<file path="config.mk">
export PLATFORM = asap7
export DESIGN_NAME = sat_counter
export DESIGN_NICKNAME = d
export VERILOG_FILES = /design/src/rtl/sat_counter.sv
export SDC_FILE = /design/constraint.sdc
export NUM_CORES = 1
export LEC_CHECK = 0
export BUFFER_PORTS_ARGS = -buffer_cell BUFx2_ASAP7_75t_R
export CAP_MARGIN = 5
export CELL_PAD_IN_SITES_DETAIL_PLACEMENT = 2
export CELL_PAD_IN_SITES_GLOBAL_PLACEMENT = 2
export CORE_UTILIZATION = 35
export CORNER = TC
export CTS_CLUSTER_DIAMETER = 40
export DETAILED_ROUTE_END_ITERATION = 6
export PLACE_DENSITY_LB_ADDON = 0.12
export SLEW_MARGIN = 20
export SYNTH_ARGS = -nofsm -noshare
export SYNTH_HDL_FRONTEND = slang
export SYNTH_SLANG_ARGS = --single-unit
</file>
<file path="constraint.sdc">
# times in ps, capacitances in fF
create_clock -name clk -period 587 [get_ports clk]
set_input_delay 117.4 -clock clk [delete_from_list [all_inputs] [get_ports clk]]
set_output_delay 117.4 -clock clk [all_outputs]
set_load 10 [all_outputs]
</file>
<file path="src/rtl/sat_counter.sv">
// Saturating up-counter with a synchronous clear that wins over increment.
module sat_counter #(
  parameter int unsigned W = 8
) (
  input  logic         clk,
  input  logic         rst_n,
  input  logic         inc,
  input  logic         clr,
  output logic [W-1:0] count
);

  always_ff @(posedge clk or negedge rst_n) begin
    if (!rst_n) begin
      count <= '0;
    end else if (clr) begin
      count <= '0;
    end else if (inc && (count != '1)) begin
      count <= count + W'(1);
    end
  end

endmodule

</file>
# ---- Word level (Yosys, flattened, before mapping)
# Cells that the tools add are included.
dict set report word_totals {
  reg_bits 8
  latchBits 0
  ram_bits 0
  mem_bits_ro 0
  input_bits 4
  output_inout_bits 8
  word_cells 7
  memories 0
}
dict set report classes {
  addsub 1
  multipliers 0
  div 0
  order_cmp 0
  n_eq_ne 1
  n_shift 0
  n_mux 2
  bitwise 0
  n_reduce_logical 2
}
# cell count
set ops {}
lappend ops {{$mux W8} 2}
lappend ops {{$add A8 B1 Y8 const B} 1}
lappend ops {{$ne A8 B8 Y1 const B} 1}
lappend ops {{$reduce_bool A2 Y1} 1}
lappend ops {{$logic_and A1 B1 Y1} 1}

# ---- Logic depth before layout (Yosys ltp)
# Gate-level depths: netlist (run 1).
dict set report depth {
  depth_word 4
  mapped_depth 5
  depth_no_buf 4
}

# ---- Least setup slack after synthesis (run 1)
# No wires, ideal clock.
dict set report synth_path {
  path_kind {register -> output}
  from {reg count[1]}
  to {out count[1]}
  arrival_ps 133.5
  required_time_ps 469.6
  setup_slack_ps 336.1
  stages_incl_launch_ff 2
  n_path_buf 0
  cell_sequence {DFFASRHQNx1 > INVx1}
}
# element line_no
set synth_rtl {}
lappend synth_rtl {{from (decl)} 9} ;# output logic [W-1:0] count
lappend synth_rtl {{from (signal assigned)} 18} ;# count <= count + W'(1);
# No word-level cell between the ends.

# ---- Worst setup path in the final report (run 1)
dict set report layout_path {
  from {reg count[0]}
  to {out count[0]}
}
# No word-level cell between the ends.

==> Flow_metrics.wiki, run 1 <==
{| class="wikitable"
! Metric !! Value
|-
| Number of diodes added for antenna fixing || 0
|-
| Via count of the routed design || 477
|-
| Hold Vio Cnt, Final || 0
|-
| Largest net degree at the start of global routing || 9
|-
| Post CTS Setup Buffer Count || 0
|-
| Beginning of the critical path || count[0]
|-
| R2R cell count || 4
|-
| Skew-Pair Late Insertion Delay || 38 ps
|-
| Leakage power total || between 5 and 6 nW
|-
| Worst EP required || 470 ps
|-
| Count leader, synth || INVx1
|-
| Min Tclk post-route || between 300 and 400 ps
|-
| Register with the highest flop count || count
|-
| Initial core utilization || 38.08%
|-
| Launch point of the worst reg-to-reg path || count[6]
|-
| Post-synth top area share || 45.51%
|-
| Proportion of synthesized chip area in sequential cells || 45.51%
|-
| Wire length after detailed routing || 130 um
|-
| Number of max-slew violations in the final report || 0
|-
| Worst hold margin || around 63 ps
|-
| Total number of placement rows || 15
|-
| Crit share post-route || about half
|-
| Unrepaired setup endpoints after global routing || no
|-
| Avg WL per Cell || 1.340 um
|-
| Global-route wire length before repair || 222 um
|-
| Type of destination of the critical path || output pin
|-
| Sum of negative setup slack || 0 ps
|-
| Number of flip-flops under the largest register name || 8
|-
| Gate count of the mapped netlist || between 40 and 50
|-
| Status || complete, no violations
|-
| Clock tree root buffer cell || BUFx2
|-
| Post-synthesis register bit count || 8
|-
| Detailed router's first-iteration violation count || 7
|-
| Resized Gates After CTS || 0
|-
| Worst reg-to-reg setup slack || 355 ps
|-
| Start-to-end type of the worst setup path || flop to output pin
|-
| Die Y || approximately 6.4 um
|-
| Top cells by instance count after synthesis || INVx1 (11), DFFASRHQNx1 (8), AOI211x1 (3), OA211x2 (3), OR3x1 (3)
|-
| Post-CTS clock slew at the launch and capture registers of the worst setup and hold paths || between 15 and 20 ps
|-
| Distinct cell type count of the synthesized netlist || 22
|-
| Vias in the first global route || between 500 and 600
|-
| Number of warnings issued by yosys || 1
|-
| Number of nets with antenna violations after routing || 0
|-
| Sink count of the clock tree || 8
|-
| M3 routed WL || 63 um
|-
| Port Buffer Count || 11
|-
| H-Tree Level Count || 1
|-
| Ranking of synthesized cells by area || DFFASRHQNx1 (46%), AOI211x1 (7.9%), INVx1 (7.2%), OA211x2 (5.3%), NOR3x2 (4.4%)
|-
| Final-stage net count || 73
|-
| Area Overhead vs Synth || 31.73%
|-
| Class of the tightest hold or removal check || flop to flop
|-
| Max Cap Viol || 0
|-
| Total M4 wirelength after detailed routing || 10 um
|-
| CP Launch Type || flop
|-
| Clock tree from TritonCTS || done
|-
| Number of detailed-routing iterations run before antenna repair || 2
|-
| Number of setup violations in the final report || 0
|-
| HPWL after DPL || 105.6 um
|-
| Horizontal die dimension || 6.363 um
|-
| Total Routing Usage GR || 4.469%
|-
| Worst Clk Skew || 2.378 ps
|-
| Core Region || between 15 and 20 um^2
|-
| Critical path fanouts, max || 6
|-
| Worst-case headroom to the max-slew limit || 76.19%
|-
| Launch instance of the worst min-delay path || count[7]
|-
| # hold bufs at CTS || 0
|-
| Gr ovfl total || 0
|-
| Number of vias per cell || a little under 5
|-
| Primary flip-flop cell chosen by synthesis mapping || DFFASRHQNx1
|-
| Share of post-route cells with drive strength above 1 || between 30% and 40%
|-
| Max VDD drop || roughly 0.95 mV
|-
| Total CTS buffers || 3
|-
| M2 Wirelength || between 50 and 60 um
|-
| Instance count along the most critical hold path || 1
|-
| Netlist area before placement || 6.663 um^2
|-
| Actual transition at the worst max-transition pin || between 70 and 80 ps
|-
| Highest Signal Layer || M5
|-
| Synthesized area per cell || 0.1418 um^2
|-
| PwrDens || a little under 3000 nW/um^2
|-
| DRC || 0
|-
| Number of top-level pins || 12
|-
| Share of flip-flops with an asynchronous set or reset || 100.0%
|-
| Die area || 40.49 um^2
|-
| Arr. time, crit path || around 190 ps
|-
| Final GP Congestion || 0.4942
|-
| Top Registers || count: 8 flops
|-
| Leading area contributor after synthesis || DFFASRHQNx1
|-
| Clock Tree Buf Depth || 2
|-
| Fmax || 3285 MHz
|}
[placed cells by master (no fill, tap or decap), drive strengths merged, types with 2 or more instances in the layout]
master,n
BUF,14
AOI211,3
NOR2,2
TIEHI,8
OR3,3
DFFASRHQN,8
AO21,2
INV,12
OA211,3
[final timing paths]
path | endpoint
max | count[0]
min | count[7]
max reg2reg | count[1]
min reg2reg | count[7]
max in group asynchronous | count[3]
min in group asynchronous | count[6]
[layout make-up]
| cell class | instances | area, um^2 |
|---|---|---|
| clock buffer | 3 | 0.2187 |
| fill | 122 | 8.719 |
| inverter | 12 | 0.5395 |
| multi-input combinational | 25 | 2.960 |
| sequential | 8 | 3.033 |
| tap | 30 | 0.8748 |
| tie | 8 | 0.3499 |
| timing repair buffer | 11 | 0.8019 |
[report_power, final]
group	total (mW)	internal, mW	leakage (nW)	switching [mW]
logic	0.00425	0.00117	4.30	0.00307
registers	0.0105	0.00970	1.16	0.000792
clock network	0.0106	0.00522	0.205	0.00535
[worst max-delay path: stages (launching register included)]
cell         delay, ps
DFFASRHQNx1         89
INVx1               19
BUFx2               40
[per-stage QoR]
stage	area [um^2]	total power, mW	setup WS (ps)	util [%]	instances
final	8.777	0.02531	282.6	50.17	97
after global routing	8.777	0.02673	274.3	50.17	97
after CTS	8.777	0.02546	281.8	50.17	97
after detailed placement	8.558	0.01498	324.8	48.92	94
after global placement	8.558	0.01492	328.6	48.92	94
after floorplan	6.969	0.01363	336.1	-	54
[routing by layer]
metal  vias up  GRT usage, %
M5           0         2.607
M7           -             0
M3          20         8.456
M4           9         2.449
M2         263         8.566
M1         185             -
M6           0             0
[cell families after synthesis]
family          count (synthesis)  synth area share, %
other cells                     1               0.6565
flops                           8                45.51
buf+inv                        13                9.409
xor+xnor                        1                2.626
simple gates                   13                21.01
compound gates                 11                20.79
Power figures use the tool's default switching activity.
==> inputs of run 2 (changes only) <==
--- a/config.mk
+++ b/config.mk
@@ -9,7 +9,7 @@
 export CAP_MARGIN = 5
 export CELL_PAD_IN_SITES_DETAIL_PLACEMENT = 2
 export CELL_PAD_IN_SITES_GLOBAL_PLACEMENT = 2
-export CORE_UTILIZATION = 35
+export CORE_UTILIZATION = 33
 export CORNER = TC
 export CTS_CLUSTER_DIAMETER = 40
 export DETAILED_ROUTE_END_ITERATION = 6
==> constraint.sdc (replaced) <==
# times in ps, capacitances in fF
create_clock -name clk -period 285 [get_ports clk]
set_input_delay 57 -clock clk [delete_from_list [all_inputs] [get_ports clk]]
set_output_delay 57 -clock clk [all_outputs]
set_load 10 [all_outputs]
==> run 2 against run 1 <==
Combinational power grew 100%. Utilization decreased by 4.0 points. Critical path depth unchanged. Power rose by 110%. Highest routed layer unchanged.
==> Flow_metrics.wiki, run 2 (synthesized netlist as in run 1, its figures left out) <==
{| class="wikitable"
! Metric !! Value
|-
| Worst EP required || 228 ps
|-
| Wire length after detailed routing || 139 um
|-
| Total Routing Usage GR || about 4.7%
|-
| Hold Vio Cnt, Final || 0
|-
| Destination of the critical timing path || count[0]
|-
| Worst-case headroom to the max-slew limit || 76.75%
|-
| Skew-Pair Late Insertion Delay || 38 ps
|-
| Unrepaired setup endpoints after global routing || no
|-
| Final-stage net count || 73
|-
| Total number of placement rows || 16
|-
| Max VDD drop || about 1.4 mV
|-
| # hold bufs at CTS || 0
|-
| DRC || 0
|-
| Area of the multi-input gates || 2.960 um^2
|-
| PwrDens || 5905 nW/um^2
|-
| Resized Gates After CTS || 0
|-
| Die area || 42.16 um^2
|-
| Status || complete, no violations
|-
| Post CTS Setup Buffer Count || 0
|-
| Gr ovfl total || 0
|-
| Capturing point of the worst reg2reg path || count[1]
|-
| Total of fill cells in the finished design || ~130
|-
| Number of vias per cell || just under 5
|-
| Die Y || 6.493 um
|-
| Number of nets with antenna violations after routing || 0
|-
| Sequential standard cell area || between 3 and 4 um^2
|-
| Clock tree from TritonCTS || done
|-
| Fmax || 4127 MHz
|-
| Min Tclk post-route || 242.3 ps
|-
| Clock Tree Buf Depth || 2
|-
| Number of flip-flops under the largest register name || 8
|-
| Area Overhead vs Synth || 32.61%
|-
| Crit share post-route || between 80% and 90%
|-
| Initial core utilization || 34.83%
|-
| R2R cell count || 4
|-
| Global-route wire length before repair || 238 um
|-
| Via count of the routed design || 488
|-
| Type of destination of the critical path || output pin
|-
| Commonest non-fill, non-tap cells in the layout || BUFx2 (14), INVx1 (11), DFFASRHQNx1 (8), TIEHIx1 (8)
|-
| Post-CTS clock slew at the launch and capture registers of the worst setup and hold paths || approximately 16 ps
|-
| H-Tree Level Count || 1
|-
| Standard cell with the maximum stage delay on the critical path || DFFASRHQNx1
|-
| Leading cell type in the layout, fill and taps excluded || BUFx2
|-
| Clock tree root buffer cell || BUFx2
|-
| Total CTS buffers || 3
|-
| Sum of negative setup slack || 0 ps
|-
| Start-to-end type of the worst setup path || flop to output pin
|-
| HPWL after DPL || 118 um
|-
| CP Launch Type || flop
|-
| Crit-path max cell delay || 89 ps
|-
| Beginning of the critical path || count[0]
|-
| Number of top-level pins || 12
|-
| Number of setup violations in the final report || 0
|-
| Top Registers || count: 8 flops
|-
| Class of the tightest hold or removal check || input pin to async pin
|-
| Launch point of the worst reg-to-reg path || count[6]
|-
| Max Cap Viol || 0
|-
| Worst reg-to-reg setup slack || 55 ps
|-
| Worst hold margin || 14.48 ps
|-
| Share of post-route cells with drive strength above 1 || 32.84%
|-
| Worst Clk Skew || 2.206 ps
|-
| Number of max-slew violations in the final report || 0
|-
| Avg WL per Cell || 1.404 um
|-
| Ordered cell list for the critical path || INVx1 -> BUFx2
|-
| Leakage power total || 5.663 nW
|-
| Sink count of the clock tree || 8
|-
| Number of detailed-routing iterations run before antenna repair || 3
|-
| Arr. time, crit path || 185 ps
|-
| Final GP Congestion || 0.4824
|-
| Vias in the first global route || 502
|-
| Port Buffer Count || 11
|-
| Horizontal die dimension || 6.493 um
|-
| Register with the highest flop count || count
|-
| Detailed router's first-iteration violation count || 11
|-
| Largest net degree at the start of global routing || 9
|-
| Core Region || between 15 and 20 um^2
|-
| Number of diodes added for antenna fixing || 0
|-
| Actual transition at the worst max-transition pin || 74.41 ps
|-
| Critical path fanouts, max || 6
|}
-- run 2: area by class of cell --
cell class / instances / share of cell area, %
tie cells: 8 / 3.960
flip-flops and latches: 8 / 34.32
repair buffers: 11 / 9.076
clock buffers: 3 / 2.475
inverters: 12 / 6.106
well taps: 32 / 10.56
multi-input cells: 25 / 33.50
-- run 2: how the worst min path moves through the flow --
stage,cells after the start,startpoint,end
global route,1,rst_n,count[6]
floorplan,0,rst_n,count[0]
detailed placement,1,rst_n,count[1]
global placement,1,rst_n,count[1]
CTS,1,rst_n,count[2]
finish,1,rst_n,count[2]
-- run 2: power breakdown --
group	leakage (nW)	internal [mW]	total [mW]	switching, mW
logic	4.30	0.00242	0.00869	0.00627
registers	1.16	0.0200	0.0216	0.00160
clock network	0.205	0.0108	0.0219	0.0112
-- run 2: through the flow --
stage	setup WS, ps	std cells	total power, mW	area (um^2)	utilization [%]
final	42.69	99	0.05217	8.835	46.19
after global routing	37.18	99	0.05411	8.835	46.19
after CTS	41.27	99	0.05243	8.835	46.19
after detailed placement	56.97	96	0.03079	8.617	45.05
after global placement	56.96	96	0.03077	8.617	45.05
after floorplan	66.18	54	0.02807	6.969	-
-- run 2: worst max-delay path, delay by kind of cell (launching register included) --
family,cells,cell delay [ps]
buffers and inverters,2,58
DFF,1,89
-- run 2: layer usage --
layer	global-route usage [%]	up-vias	routed length [um]
M4	2.200	8	10
M7	0	-	0
M6	0	0	0
M2	9.663	268	55
M3	9.035	26	67
M5	2.254	0	5
M1	-	186	-
==> inputs of run 3 (changes only) <==
--- a/config.mk
+++ b/config.mk
@@ -9,11 +9,13 @@
 export CAP_MARGIN = 5
 export CELL_PAD_IN_SITES_DETAIL_PLACEMENT = 2
 export CELL_PAD_IN_SITES_GLOBAL_PLACEMENT = 2
-export CORE_UTILIZATION = 33
+export CORE_UTILIZATION = 35
 export CORNER = TC
+export CTS_BUF_LIST = BUFx2_ASAP7_75t_R
 export CTS_CLUSTER_DIAMETER = 40
 export DETAILED_ROUTE_END_ITERATION = 6
 export PLACE_DENSITY_LB_ADDON = 0.12
+export REMOVE_ABC_BUFFERS = 1
 export SLEW_MARGIN = 20
 export SYNTH_ARGS = -nofsm -noshare
 export SYNTH_HDL_FRONTEND = slang
==> run 3 against run 2 <==
Clock power barely moved. Highest routed layer unchanged. Critical endpoint unchanged. Setup slack improved by 0.56 ps. Global-route usage barely moved.
==> Flow_metrics.wiki, run 3 (synthesized netlist as in run 1, its figures left out) <==
{| class="wikitable"
! Metric !! Value
|-
| Resized Gates After CTS || 0
|-
| Leakage power total || 5.663 nW
|-
| Avg WL per Cell || 1.443 um
|-
| Top Registers || count: 8 flops
|-
| Launch point of the worst reg-to-reg path || count[6]
|-
| Port Buffer Count || 11
|-
| Max Cap Viol || 0
|-
| Clock tree root buffer cell || BUFx2
|-
| PwrDens || approximately 6000 nW/um^2
|-
| Share of total power consumed by net switching || 36.56%
|-
| Combinational Power Share || between 10% and 20%
|-
| Power Total || around 0.052 mW
|-
| Number of detailed-routing iterations run before antenna repair || 1
|-
| Critical path fanouts, max || 6
|-
| Post CTS Setup Buffer Count || 0
|-
| Horizontal die dimension || 6.363 um
|-
| Power Internal || 0.03315 mW
|-
| Number of setup violations in the final report || 0
|-
| Layout Cell Area excl Fill || slightly below 9 um^2
|-
| Number of top-level pins || 12
|-
| Power spent charging and discharging nets || 0.01911 mW
|-
| Fmax || 4137 MHz
|-
| Share of post-route cells with drive strength above 1 || 32.84%
|-
| Total number of placement rows || 15
|-
| Unrepaired setup endpoints after global routing || no
|-
| Number of nets with antenna violations after routing || 0
|-
| Worst Clk Skew || 2.632 ps
|-
| Vias in the first global route || between 400 and 500
|-
| Clock Tree Buf Depth || 2
|-
| Die area || 40.49 um^2
|-
| Core Region || 17.50 um^2
|-
| Total CTS buffers || 3
|-
| Skew-Pair Late Insertion Delay || about 38 ps
|-
| Number of diodes added for antenna fixing || 0
|-
| Commonest non-fill, non-tap cells in the layout || BUFx2 (14), INVx1 (11), DFFASRHQNx1 (8), TIEHIx1 (8)
|-
| Final GP Congestion || a little under 0.5
|-
| Status || complete, no violations
|-
| Clock tree from TritonCTS || done
|-
| Worst EP required || 228 ps
|-
| H-Tree Level Count || 1
|-
| Type of destination of the critical path || output pin
|-
| Clock network fraction of design power || 41.9%
|-
| Portion of total power attributed to sequential cells || 41.3%
|-
| HPWL after DPL || between 100 and 150 um
|-
| Arr. time, crit path || 185 ps
|-
| Number of max-slew violations in the final report || 0
|-
| Number of flip-flops under the largest register name || 8
|-
| Die Y || approximately 6.4 um
|-
| Beginning of the critical path || count[0]
|-
| Max VDD drop || 1.751 mV
|-
| Initial core utilization || 38.08%
|-
| Number of vias per cell || 5.031
|-
| Area Overhead vs Synth || 31.73%
|-
| Total Routing Usage GR || 4.703%
|-
| M2 Wirelength || between 50 and 60 um
|-
| # hold bufs at CTS || 0
|-
| Class of the tightest hold or removal check || input pin to async pin
|-
| Total M4 wirelength after detailed routing || 8 um
|-
| Start-to-end type of the worst setup path || flop to output pin
|-
| Actual transition at the worst max-transition pin || 75.31 ps
|-
| Sum of negative setup slack || 0 ps
|-
| Min Tclk post-route || between 200 and 250 ps
|-
| Via count of the routed design || 488
|-
| CP Launch Type || flop
|-
| Leading cell type in the layout, fill and taps excluded || BUFx2
|-
| Register with the highest flop count || count
|-
| Crit share post-route || 84.82%
|-
| Final-stage net count || 73
|-
| Sink count of the clock tree || 8
|-
| Global-route wire length before repair || 236 um
|-
| Hold Vio Cnt, Final || 0
|-
| Wire length after detailed routing || 140 um
|-
| Detailed router's first-iteration violation count || 0
|-
| Worst-case headroom to the max-slew limit || 76.47%
|-
| M3 routed WL || 69 um
|-
| Post-CTS clock slew at the launch and capture registers of the worst setup and hold paths || between 15 and 20 ps
|-
| Placed cell areas || about 8.6 um^2
|-
| R2R cell count || 4
|-
| Largest net degree at the start of global routing || 9
|-
| Gr ovfl total || 0
|-
| DRC || 0
|}
## run 3: final timing paths
| kind | endpoint | slack (ps) |
|---|---|---|
| min reg2reg | count[7] | 63 |
| min | count[7] | 14 |
| max in group asynchronous | count[3] | 256 |
| min in group clk | count[7] | 36 |
| max | count[0] | 43 |
| max reg2reg | count[1] | 53 |
## run 3: cell type report
cell class	count	area [um^2]
multi-input combinational	25	2.960
clock buffer	3	0.2187
inverter	12	0.5395
tap	30	0.8748
sequential	8	3.033
tie	8	0.3499
fill	132	8.719
timing repair buffer	11	0.8019
## run 3: power by group through the flow
| stage | Combinational [mW] | Clock [mW] | Sequential (mW) |
|---|---|---|---|
| after floorplan | 0.00569 | 0 | 0.0219 |
| after global placement | 0.00872 | 0 | 0.0220 |
| after detailed placement | 0.00882 | 0 | 0.0220 |
| after CTS | 0.00884 | 0.0220 | 0.0216 |
| after global routing | 0.00920 | 0.0235 | 0.0216 |
| final | 0.00880 | 0.0219 | 0.0216 |
## run 3: per-stage QoR
stage | hold slack, ps | util (%) | setup slack, ps | instances
final | 14.35 | 50.17 | 43.25 | 97
after global routing | 13.56 | 50.17 | 36.48 | 97
after CTS | 15.45 | 50.17 | 41.88 | 97
after detailed placement | 57.99 | 48.92 | 57.89 | 94
after global placement | 57.97 | 48.92 | 61.54 | 94
after floorplan | 35.84 | - | 66.18 | 53
## run 3: worst max-delay path: stages, from the launching register on
cell         delay, ps
DFFASRHQNx1         88
INVx1               18
BUFx2               40
## run 3: per-layer routing
layer | GRT usage, % | share of wire, %
M2 | 9.608 | 40
M3 | 8.922 | 49
M4 | 1.939 | 5.7
M5 | 2.711 | 5.0
M6 | 0 | 0
M7 | 0 | 0
